==> src/rtl/mem_arbiter_if.sv <==
// Bundle of the fetch, data and memory-side signals around the memory arbiter.
// The arbiter takes the slave view; the requesters and the memory together take the master view.
interface mem_arbiter_if #(
  parameter int ADDR_W = 32,
  parameter int DATA_W = 32
);
  localparam int BE_W = DATA_W / 8;

  logic              if_req;
  logic [ADDR_W-1:0] if_addr;
  logic              if_ready;
  logic [DATA_W-1:0] if_rdata;
  logic              if_err;

  logic              d_req;
  logic              d_we;
  logic [ADDR_W-1:0] d_addr;
  logic [DATA_W-1:0] d_wdata;
  logic [BE_W-1:0]   d_be;
  logic              d_ready;
  logic [DATA_W-1:0] d_rdata;
  logic              d_err;

  logic              mem_req;
  logic              mem_we;
  logic [ADDR_W-1:0] mem_addr;
  logic [DATA_W-1:0] mem_wdata;
  logic [BE_W-1:0]   mem_be;
  logic              mem_ack;
  logic [DATA_W-1:0] mem_rdata;

  logic              busy;

  modport slave (
    input  if_req, if_addr,
    output if_ready, if_rdata, if_err,
    input  d_req, d_we, d_addr, d_wdata, d_be,
    output d_ready, d_rdata, d_err,
    output mem_req, mem_we, mem_addr, mem_wdata, mem_be,
    input  mem_ack, mem_rdata,
    output busy
  );

  modport master (
    output if_req, if_addr,
    input  if_ready, if_rdata, if_err,
    output d_req, d_we, d_addr, d_wdata, d_be,
    input  d_ready, d_rdata, d_err,
    input  mem_req, mem_we, mem_addr, mem_wdata, mem_be,
    output mem_ack, mem_rdata,
    input  busy
  );
endinterface

==> src/rtl/mem_arbiter.sv <==
// Round-robin arbiter sharing one memory port between instruction fetch and data access.
// Grant is one cycle after an IDLE request, ready is one cycle after ack; a memory port that never acks is released after TIMEOUT cycles.
module mem_arbiter #(
  parameter int ADDR_W  = 32,
  parameter int DATA_W  = 32,
  parameter int TIMEOUT = 16
) (
  input  logic        clk,
  input  logic        rst,
  mem_arbiter_if.slave bus
);
  localparam int BE_W  = DATA_W / 8;
  localparam int CNT_W = (TIMEOUT > 2) ? $clog2(TIMEOUT) : 1;
  localparam logic [CNT_W-1:0] CNT_MAX = CNT_W'(TIMEOUT - 1);

  typedef enum logic [1:0] {IDLE, OWN_I, OWN_D, DONE} state_t;
  typedef enum logic {OWNER_I, OWNER_D} owner_t;

  state_t            state, state_nxt;
  owner_t            last_owner, last_owner_nxt;
  logic [CNT_W-1:0]  cnt, cnt_nxt;

  logic              mem_req_q, mem_req_nxt;
  logic              mem_we_q, mem_we_nxt;
  logic [ADDR_W-1:0] mem_addr_q, mem_addr_nxt;
  logic [DATA_W-1:0] mem_wdata_q, mem_wdata_nxt;
  logic [BE_W-1:0]   mem_be_q, mem_be_nxt;

  logic              if_ready_q, if_ready_nxt;
  logic [DATA_W-1:0] if_rdata_q, if_rdata_nxt;
  logic              if_err_q, if_err_nxt;
  logic              d_ready_q, d_ready_nxt;
  logic [DATA_W-1:0] d_rdata_q, d_rdata_nxt;
  logic              d_err_q, d_err_nxt;
  logic              busy_q, busy_nxt;

  logic              grant_i, grant_d;
  logic [DATA_W-1:0] resp_data;

  // On a tie, whoever was not served last goes next.
  assign grant_i   = bus.if_req && (!bus.d_req || last_owner == OWNER_D);
  assign grant_d   = bus.d_req && !grant_i;
  assign resp_data = mem_we_q ? '0 : bus.mem_rdata;

  always_comb begin
    state_nxt      = state;
    last_owner_nxt = last_owner;
    cnt_nxt        = cnt;
    mem_req_nxt    = mem_req_q;
    mem_we_nxt     = mem_we_q;
    mem_addr_nxt   = mem_addr_q;
    mem_wdata_nxt  = mem_wdata_q;
    mem_be_nxt     = mem_be_q;
    if_ready_nxt   = 1'b0;
    if_rdata_nxt   = if_rdata_q;
    if_err_nxt     = if_err_q;
    d_ready_nxt    = 1'b0;
    d_rdata_nxt    = d_rdata_q;
    d_err_nxt      = d_err_q;

    case (state)
      IDLE: begin
        if (grant_i) begin
          state_nxt      = OWN_I;
          last_owner_nxt = OWNER_I;
          cnt_nxt        = '0;
          mem_req_nxt    = 1'b1;
          mem_we_nxt     = 1'b0;
          mem_addr_nxt   = bus.if_addr;
          mem_wdata_nxt  = '0;
          mem_be_nxt     = '1;
        end else if (grant_d) begin
          state_nxt      = OWN_D;
          last_owner_nxt = OWNER_D;
          cnt_nxt        = '0;
          mem_req_nxt    = 1'b1;
          mem_we_nxt     = bus.d_we;
          mem_addr_nxt   = bus.d_addr;
          mem_wdata_nxt  = bus.d_wdata;
          mem_be_nxt     = bus.d_be;
        end
      end
      OWN_I, OWN_D: begin
        // An ack on the last allowed cycle still counts as a normal completion.
        if (bus.mem_ack) begin
          state_nxt   = DONE;
          mem_req_nxt = 1'b0;
          if (state == OWN_I) begin
            if_ready_nxt = 1'b1;
            if_rdata_nxt = resp_data;
            if_err_nxt   = 1'b0;
          end else begin
            d_ready_nxt  = 1'b1;
            d_rdata_nxt  = resp_data;
            d_err_nxt    = 1'b0;
          end
        end else if (cnt == CNT_MAX) begin
          state_nxt   = DONE;
          mem_req_nxt = 1'b0;
          if (state == OWN_I) begin
            if_ready_nxt = 1'b1;
            if_rdata_nxt = '0;
            if_err_nxt   = 1'b1;
          end else begin
            d_ready_nxt  = 1'b1;
            d_rdata_nxt  = '0;
            d_err_nxt    = 1'b1;
          end
        end else begin
          cnt_nxt = cnt + CNT_W'(1);
        end
      end
      DONE: begin
        state_nxt = IDLE;
      end
      default: begin
        state_nxt = IDLE;
      end
    endcase

    busy_nxt = (state_nxt != IDLE);
  end

  always_ff @(posedge clk or posedge rst) begin
    if (rst) begin
      state       <= IDLE;
      last_owner  <= OWNER_D;
      cnt         <= '0;
      mem_req_q   <= 1'b0;
      mem_we_q    <= 1'b0;
      mem_addr_q  <= '0;
      mem_wdata_q <= '0;
      mem_be_q    <= '0;
      if_ready_q  <= 1'b0;
      if_rdata_q  <= '0;
      if_err_q    <= 1'b0;
      d_ready_q   <= 1'b0;
      d_rdata_q   <= '0;
      d_err_q     <= 1'b0;
      busy_q      <= 1'b0;
    end else begin
      state       <= state_nxt;
      last_owner  <= last_owner_nxt;
      cnt         <= cnt_nxt;
      mem_req_q   <= mem_req_nxt;
      mem_we_q    <= mem_we_nxt;
      mem_addr_q  <= mem_addr_nxt;
      mem_wdata_q <= mem_wdata_nxt;
      mem_be_q    <= mem_be_nxt;
      if_ready_q  <= if_ready_nxt;
      if_rdata_q  <= if_rdata_nxt;
      if_err_q    <= if_err_nxt;
      d_ready_q   <= d_ready_nxt;
      d_rdata_q   <= d_rdata_nxt;
      d_err_q     <= d_err_nxt;
      busy_q      <= busy_nxt;
    end
  end

  assign bus.mem_req   = mem_req_q;
  assign bus.mem_we    = mem_we_q;
  assign bus.mem_addr  = mem_addr_q;
  assign bus.mem_wdata = mem_wdata_q;
  assign bus.mem_be    = mem_be_q;
  assign bus.if_ready  = if_ready_q;
  assign bus.if_rdata  = if_rdata_q;
  assign bus.if_err    = if_err_q;
  assign bus.d_ready   = d_ready_q;
  assign bus.d_rdata   = d_rdata_q;
  assign bus.d_err     = d_err_q;
  assign bus.busy      = busy_q;
endmodule

==> src/flat_wrapper.sv <==
// flat-port wrapper written by rule: the top's interface ports become plain ports
module mem_arbiter_flat 
#(
  parameter int ADDR_W  = 32,
  parameter int DATA_W  = 32,
  parameter int TIMEOUT = 16
)
  (clk, rst, bus_if_req, bus_if_addr, bus_if_ready, bus_if_rdata, bus_if_err, bus_d_req, bus_d_we, bus_d_addr, bus_d_wdata, bus_d_be, bus_d_ready, bus_d_rdata, bus_d_err, bus_mem_req, bus_mem_we, bus_mem_addr, bus_mem_wdata, bus_mem_be, bus_mem_ack, bus_mem_rdata, bus_busy);
  mem_arbiter_if #(.ADDR_W(ADDR_W), .DATA_W(DATA_W)) bus_i ();
  input  logic clk;
  input  logic rst;
  input wire logic [$bits(bus_i.if_req)-1:0] bus_if_req;
  input wire logic [$bits(bus_i.if_addr)-1:0] bus_if_addr;
  output wire logic [$bits(bus_i.if_ready)-1:0] bus_if_ready;
  output wire logic [$bits(bus_i.if_rdata)-1:0] bus_if_rdata;
  output wire logic [$bits(bus_i.if_err)-1:0] bus_if_err;
  input wire logic [$bits(bus_i.d_req)-1:0] bus_d_req;
  input wire logic [$bits(bus_i.d_we)-1:0] bus_d_we;
  input wire logic [$bits(bus_i.d_addr)-1:0] bus_d_addr;
  input wire logic [$bits(bus_i.d_wdata)-1:0] bus_d_wdata;
  input wire logic [$bits(bus_i.d_be)-1:0] bus_d_be;
  output wire logic [$bits(bus_i.d_ready)-1:0] bus_d_ready;
  output wire logic [$bits(bus_i.d_rdata)-1:0] bus_d_rdata;
  output wire logic [$bits(bus_i.d_err)-1:0] bus_d_err;
  output wire logic [$bits(bus_i.mem_req)-1:0] bus_mem_req;
  output wire logic [$bits(bus_i.mem_we)-1:0] bus_mem_we;
  output wire logic [$bits(bus_i.mem_addr)-1:0] bus_mem_addr;
  output wire logic [$bits(bus_i.mem_wdata)-1:0] bus_mem_wdata;
  output wire logic [$bits(bus_i.mem_be)-1:0] bus_mem_be;
  input wire logic [$bits(bus_i.mem_ack)-1:0] bus_mem_ack;
  input wire logic [$bits(bus_i.mem_rdata)-1:0] bus_mem_rdata;
  output wire logic [$bits(bus_i.busy)-1:0] bus_busy;
  assign bus_i.if_req = bus_if_req;
  assign bus_i.if_addr = bus_if_addr;
  assign bus_if_ready = bus_i.if_ready;
  assign bus_if_rdata = bus_i.if_rdata;
  assign bus_if_err = bus_i.if_err;
  assign bus_i.d_req = bus_d_req;
  assign bus_i.d_we = bus_d_we;
  assign bus_i.d_addr = bus_d_addr;
  assign bus_i.d_wdata = bus_d_wdata;
  assign bus_i.d_be = bus_d_be;
  assign bus_d_ready = bus_i.d_ready;
  assign bus_d_rdata = bus_i.d_rdata;
  assign bus_d_err = bus_i.d_err;
  assign bus_mem_req = bus_i.mem_req;
  assign bus_mem_we = bus_i.mem_we;
  assign bus_mem_addr = bus_i.mem_addr;
  assign bus_mem_wdata = bus_i.mem_wdata;
  assign bus_mem_be = bus_i.mem_be;
  assign bus_i.mem_ack = bus_mem_ack;
  assign bus_i.mem_rdata = bus_mem_rdata;
  assign bus_busy = bus_i.busy;
  mem_arbiter #(.ADDR_W(ADDR_W), .DATA_W(DATA_W), .TIMEOUT(TIMEOUT)) u_core (.clk(clk), .rst(rst), .bus(bus_i));
endmodule
==> config.mk <==
export PLATFORM = ihp-sg13g2
export DESIGN_NAME = mem_arbiter_flat
export DESIGN_NICKNAME = d
export VERILOG_FILES = /design/src/rtl/mem_arbiter_if.sv /design/src/rtl/mem_arbiter.sv /design/src/flat_wrapper.sv
export SDC_FILE = /design/constraint.sdc
export NUM_CORES = 1
export LEC_CHECK = 0
export CORE_ASPECT_RATIO = 1.1
export CORE_MARGIN = 22
export CORE_UTILIZATION = 57
export DETAILED_ROUTE_END_ITERATION = 6
export DONT_BUFFER_PORTS = 1
export PLACE_DENSITY = 0.77
export SYNTH_ARGS = -nofsm -noshare
export SYNTH_HDL_FRONTEND = slang
export SYNTH_SLANG_ARGS = --single-unit
==> constraint.sdc <==
create_clock -name clk -period 3.3 [get_ports clk]
set_input_delay 0 -clock clk [delete_from_list [all_inputs] [get_ports clk]]
set_output_delay 0 -clock clk [all_outputs]
set_load 0.01 [all_outputs]
==> impl_metrics.yaml, run 1 <==
outcome:
  outcome: "complete, but fails checks"
  violations: "fanout limit"
sta:
  slew_headroom_pct: 82.0
  finalSetupTns_ps: 0
  max_freq_mhz: 451
  holdWs_ps: 106
  slew_violations: 0
  max_slew.worst_pin.slew_ps: 451
  finalHoldViolations: 0
  min_period_ps: 2210
  timing.final.crit_share_pct: 67.1
  setup_slack_ps: 1090
  drv_fanout: 1
  rsz0062_at_grt: "no"
  setup_viol: 0
  fin_skew_ps: 10.0
yosys:
  synthTopCellsByArea: "dfrbpq_1 62%, mux2_1 10%, nand2_1 8.4%, o21ai_1 8.2%, inv_1 2.3%"
  synth_flop_cell: "dfrbpq_1"
  yosys.area.top_type_share_pct: 62.4
  syn_inst: 576
  ys_seq_area_share_pct: 62.4
  post_synth_instance_area_um2: 11500
  yosysUniqueCellTypes: 26
  avgSynthCellArea_um2: 19.9
  synth_top_cell_by_area: "dfrbpq_1"
  syn-num-nets: 714
  synth_seq_cells: 146
  yosys_warnings: 1
clocking:
  postCtsHoldBufs: 134
  cts_buffers: 49
  h-tree-depth: 5
  cts.sinks: 146
  post_cts_resized: 0
  path_clk_slew_ps: 20
  clock_latency_ps: 370
  clockBufferDepth: 3
  clock-root-buffer: "buf_8"
  cts_setup_buffers: 0
  tritoncts: "done"
route:
  wl_metal2_um: 17200
  drt_iter0_drc: 411
  ant_nets: 0
  drc_errors: 0
  first_pass_iters: 4
  metal4_length_um: 1990
  wl_metal3_um: 12700
  drt-wirelength-per-cell_um: 39.7
  vias: 5417
  viasPerCell: 6.73
  wl_um: 31900
placement:
  preCtsSetupSlack_ps: 1640
  gp_congestion: 0.618
  hpwl_um: 20700
  placed_area_um2: 11400
  dpl.cell_count: 599
  io_buffer_count: 0
setup_path:
  cp_slowest_cell: "dlygate4sd3_1"
  path_common_cell: "buf_1"
  timing.rr.end: "u_core.bus.mem_addr[21]"
  ff2ff_path_depth: 8
  path_delay_family: "buffers and inverters"
  cp_slowest_stage_delay_ps: 400
  end_kind: "flip-flop"
  startpoint_type: "flip-flop"
  criticalPathCategory: "reg -> reg"
  crit_buf_inv: 5
  cp.required_ps: 3540
  regToRegStartpoint: "u_core.last_owner"
  startpoint: "u_core.last_owner"
  crit_end: "u_core.bus.mem_addr[21]"
  cp_cell_sequence: "a21oi_1 > buf_1 > buf_1 > buf_1 > buf_1 > mux2_1 > dlygate4sd3_1 > mux2_1"
  ff2ff_setup_slack_ps: 1090
  cp.depth: 8
  cp.arrival_ps: 2450
  path_max_fanout: 8
global_route:
  overflow: 0
  grt_pass1_wl_um: 45100
  busiest_layer: "Metal2"
  grt_max_degree: 17
  grt_usage_pct: 12.2
  grt_pass1_vias: 5280
  use_metal3_pct: 16.7
  antenna_found_initial: 0
  use_metal2_pct: 33.1
  grtUsagemetal4_pct: 1.06
hold_path:
  hold_path_class: "in -> reg"
power:
  cellPowerDensity_nw_per_um2: 486
  leakage_uw: 0.463
  peakVddDrop_uv: 8960
die:
  die_h_um: 193
  die_w_um: 179
  dieArea_um2: 34500
  fp-row-count: 39
  start_util_pct: 57.6
  num_io_pins: 277
  core_area_um2: 19900
  taps: 0
cells_and_area:
  nets: 931
  area_delta_synth_final_pct: 33.3
  stdcell_area_um2: 15300
  antenna-diode-count: 0
  final_cell_mix: "146 x dfrbpq_1, 143 x dlygate4sd3_1, 133 x nand2_1, 103 x o21ai_1, 66 x mux2_1"
  final_common_cell: "dfrbpq_1"
  final_cells: 805
  drive_gt1_share_pct: 6.46
job:
  cap_violations: 0
flip-flops by register name, indices dropped and copies added, names as in the netlist:
register              count
u_core.bus.d_rdata       32
u_core.bus.if_rdata      32
u_core.bus.mem_addr      32
u_core.bus.mem_wdata     32
u_core.bus.mem_be         4
u_core.cnt                4
u_core.state              2
u_core.bus.busy           1
u_core.bus.d_err          1
u_core.bus.d_ready        1
u_core.bus.if_err         1
u_core.bus.if_ready       1
u_core.bus.mem_req        1
u_core.bus.mem_we         1
u_core.last_owner         1
synthesized netlist by cell type, types with 3 or more instances:
library cell,instances
a21oi_1,5
a22oi_1,7
and2_1,3
buf_1,9
buf_16,3
buf_2,18
buf_4,5
buf_8,5
dfrbpq_1,146
inv_1,49
mux2_1,66
nand2_1,133
nand2b_1,5
nor2_1,4
nor2b_1,5
o21ai_1,103
worst min-delay path by stage:
stage / slack, ps / cells past startpoint / startpoint / end
4_1_cts: -130 / 1 / rst / u_core.bus.if_rdata[1]
2_1_floorplan: 100 / 2 / bus_d_be[0] / u_core.bus.mem_be[0]
3_5_place_dp: 100 / 1 / bus_mem_ack / u_core.bus.if_err
6_report: 110 / 4 / bus_d_req / u_core.state[0]
5_1_grt: 100 / 3 / bus_d_wdata[27] / u_core.bus.mem_wdata[27]
3_3_place_gp: 100 / 1 / bus_mem_ack / u_core.bus.d_err
cells by family (layout without fill, tap and decap cells):
| kind of cell | count (synthesis) | after routing | share of synthesized area, % |
|---|---|---|---|
| compound gates | 118 | 118 | 9.58 |
| buf+inv | 89 | 318 | 7.17 |
| flops | 146 | 146 | 62.4 |
| mux | 66 | 66 | 10.4 |
| simple gates | 157 | 157 | 10.4 |
through the flow:
step / utilization, % / total power (µW)
after floorplan: - / 4770
after global placement: 57.1 / 5020
after detailed placement: 57.1 / 5080
after CTS: 76.1 / 7320
after global routing: 76.8 / 7700
final: 76.8 / 7420
power breakdown:
group          internal, µW  switching [µW]
combinational           599             657
sequential             3470             608
clock                  1450             642
area by class of cell:
cell class                 instances  area [µm²]
sequential                       146        7150
fill                             648        4610
clock buffer                      49        1500
inverter                          49         267
clock inverter                    14        76.2
multi-input combinational        341        3490
timing repair buffer             206        2790
worst min-delay path, cell delays in order:
cell	delay [ps]
a21oi_1	80
buf_1	180
nor2_1	100
o21ai_1	60
routing by layer:
layer	share of wire [%]	up-vias
Metal5	0.031	-
Metal4	6.2	2
Metal2	54	2665
Metal1	-	2454
Metal3	40	296
Power figures use the tool's default switching activity.
==> inputs of run 2 (changes only) <==
- clock period: 3.3 -> 2.2 ns (I/O delays scaled with it)
==> run 2 against run 1 <==
Against the previous run:
- the run still ends with fanout limit unresolved
- non-clock buffer count rose by 8
- die area did not move
- clock skew fell by 4.4 ps
- sequential cell count did not move
- hold slack improved by 8.9 ps
- critical path depth fell by 1
- register-to-register slack got worse by 860 ps
- global-route usage rose by 0.15 points
- total power rose by 51%
- sequential power rose by 50%
- via count rose by 0.65%
==> impl_metrics.yaml, run 2 (synthesis results as in run 1) <==
setup_path:
  ff2ff_setup_slack_ps: 220
  cp.required_ps: 2440
  cp.arrival_ps: 2210
  end_kind: "flip-flop"
  path_max_fanout: 8
  timing.rr.end: "u_core.bus.mem_addr[25]"
  criticalPathCategory: "reg -> reg"
  ff2ff_path_depth: 7
  regToRegStartpoint: "u_core.last_owner"
  startpoint_type: "flip-flop"
placement:
  placed_area_um2: 11400
  hpwl_um: 21000
  io_buffer_count: 0
  gp_congestion: 0.625
clocking:
  clock-root-buffer: "buf_8"
  clockBufferDepth: 3
  path_clk_slew_ps: 30
  h-tree-depth: 5
  clock_latency_ps: 360
  tritoncts: "done"
  cts_buffers: 49
  cts_setup_buffers: 0
  cts.sinks: 146
cells_and_area:
  drive_gt1_share_pct: 6.52
  fillers: 636
  fin_util_pct: 77.0
  area_delta_synth_final_pct: 33.7
  final_common_cell: "dfrbpq_1"
  antenna-diode-count: 0
  multi_input_area_um2: 3490
  regArea_um2: 7150
  stdcell_area_um2: 15300
  final_cell_mix: "146 x dfrbpq_1, 141 x dlygate4sd3_1, 133 x nand2_1, 103 x o21ai_1, 73 x buf_1"
  nets: 939
sta:
  rsz0062_at_grt: "no"
  setup_viol: 0
  fin_skew_ps: 5.59
  timing.final.crit_share_pct: 89.8
  max_slew.worst_pin.slew_ps: 422
  slew_violations: 0
  drv_fanout: 1
  slew_headroom_pct: 83.2
  finalHoldViolations: 0
  finalSetupTns_ps: 0
  min_period_ps: 1980
  max_freq_mhz: 506
die:
  die_h_um: 193
  taps: 0
  dieArea_um2: 34500
  num_io_pins: 277
  core_area_um2: 19900
  die_w_um: 179
  start_util_pct: 57.6
  fp-row-count: 39
route:
  first_pass_iters: 4
  drt_iter0_drc: 515
  viasPerCell: 6.71
  drc_errors: 0
  ant_nets: 0
  vias: 5452
  wl_um: 32800
  drt-wirelength-per-cell_um: 40.3
power:
  cellPowerDensity_nw_per_um2: 730
  peakVddDrop_uv: 12000
  leakage_uw: 0.462
global_route:
  grt_max_degree: 17
  overflow: 0
  grt_pass1_vias: 5332
  antenna_found_initial: 0
  grt_pass1_wl_um: 45500
  grt_usage_pct: 12.4
hold_path:
  holdPathStages: 3
  hold_end: "u_core.bus.mem_be[3]"
  hold_path_class: "in -> reg"
  hp-start: "bus_d_be[3]"
outcome:
  outcome: "complete, but fails checks"
  violations: "fanout limit"
job:
  cap_violations: 0
## run 2: per-stage QoR
| step | cells | hold WS (ps) | setup slack [ps] | power (µW) |
|---|---|---|---|---|
| 5_1_grt | 813 | 98.7 | 120 | 11600 |
| 4_1_cts | 808 | -123 | 366 | 11000 |
| 3_5_place_dp | 609 | 99.8 | 751 | 7650 |
| 2_1_floorplan | 576 | 96.9 | 721 | 7140 |
| 6_report | 813 | 115 | 224 | 11200 |
| 3_3_place_gp | 609 | 95.4 | 853 | 7540 |
## run 2: where the power goes
part	internal, µW	switching (µW)	total, µW
registers	5200	916	6120
clock network	2170	977	3150
logic	899	1020	1920
## run 2: critical path: stages, from the launching register on
cell,delay [ps]
dfrbpq_1,200
a21oi_1,140
buf_1,250
buf_1,270
buf_1,270
mux2_1,210
dlygate4sd3_1,380
mux2_1,120
## run 2: layout make-up
| class | count | area share [%] |
|---|---|---|
| clock buffer | 49 | 9.82 |
| inverter | 49 | 1.75 |
| timing repair buffer | 214 | 18.5 |
| multi-input combinational | 341 | 22.8 |
| sequential | 146 | 46.7 |
| clock inverter | 14 | 0.497 |
## run 2: what timing repair did
action,in CTS,in global routing
endpoints found under the setup margin,0,0
hold buffers,136,5
endpoints found under the hold margin,155,14
gates resized for setup,0,0
## run 2: worst max-delay path by stage
stage / from / to / slack [ps]
after CTS: u_core.last_owner / u_core.bus.mem_addr[17] / 370
after floorplan: rst / u_core.bus.busy / 720
final: u_core.last_owner / u_core.bus.mem_addr[25] / 220
after detailed placement: u_core.last_owner / u_core.bus.mem_addr[20] / 750
after global placement: u_core.last_owner / u_core.bus.mem_addr[20] / 850
after global routing: u_core.last_owner / u_core.bus.mem_addr[20] / 120
## run 2: metal layers
| layer | wire length, µm | track usage [%] | up-vias |
|---|---|---|---|
| Metal3 | 13100 | 17.1 | 305 |
| Metal2 | 17400 | 33.1 | 2667 |
| Metal5 | 0 | 0 | - |
| Metal1 | - | - | 2480 |
| Metal4 | 2260 | 1.27 | 0 |
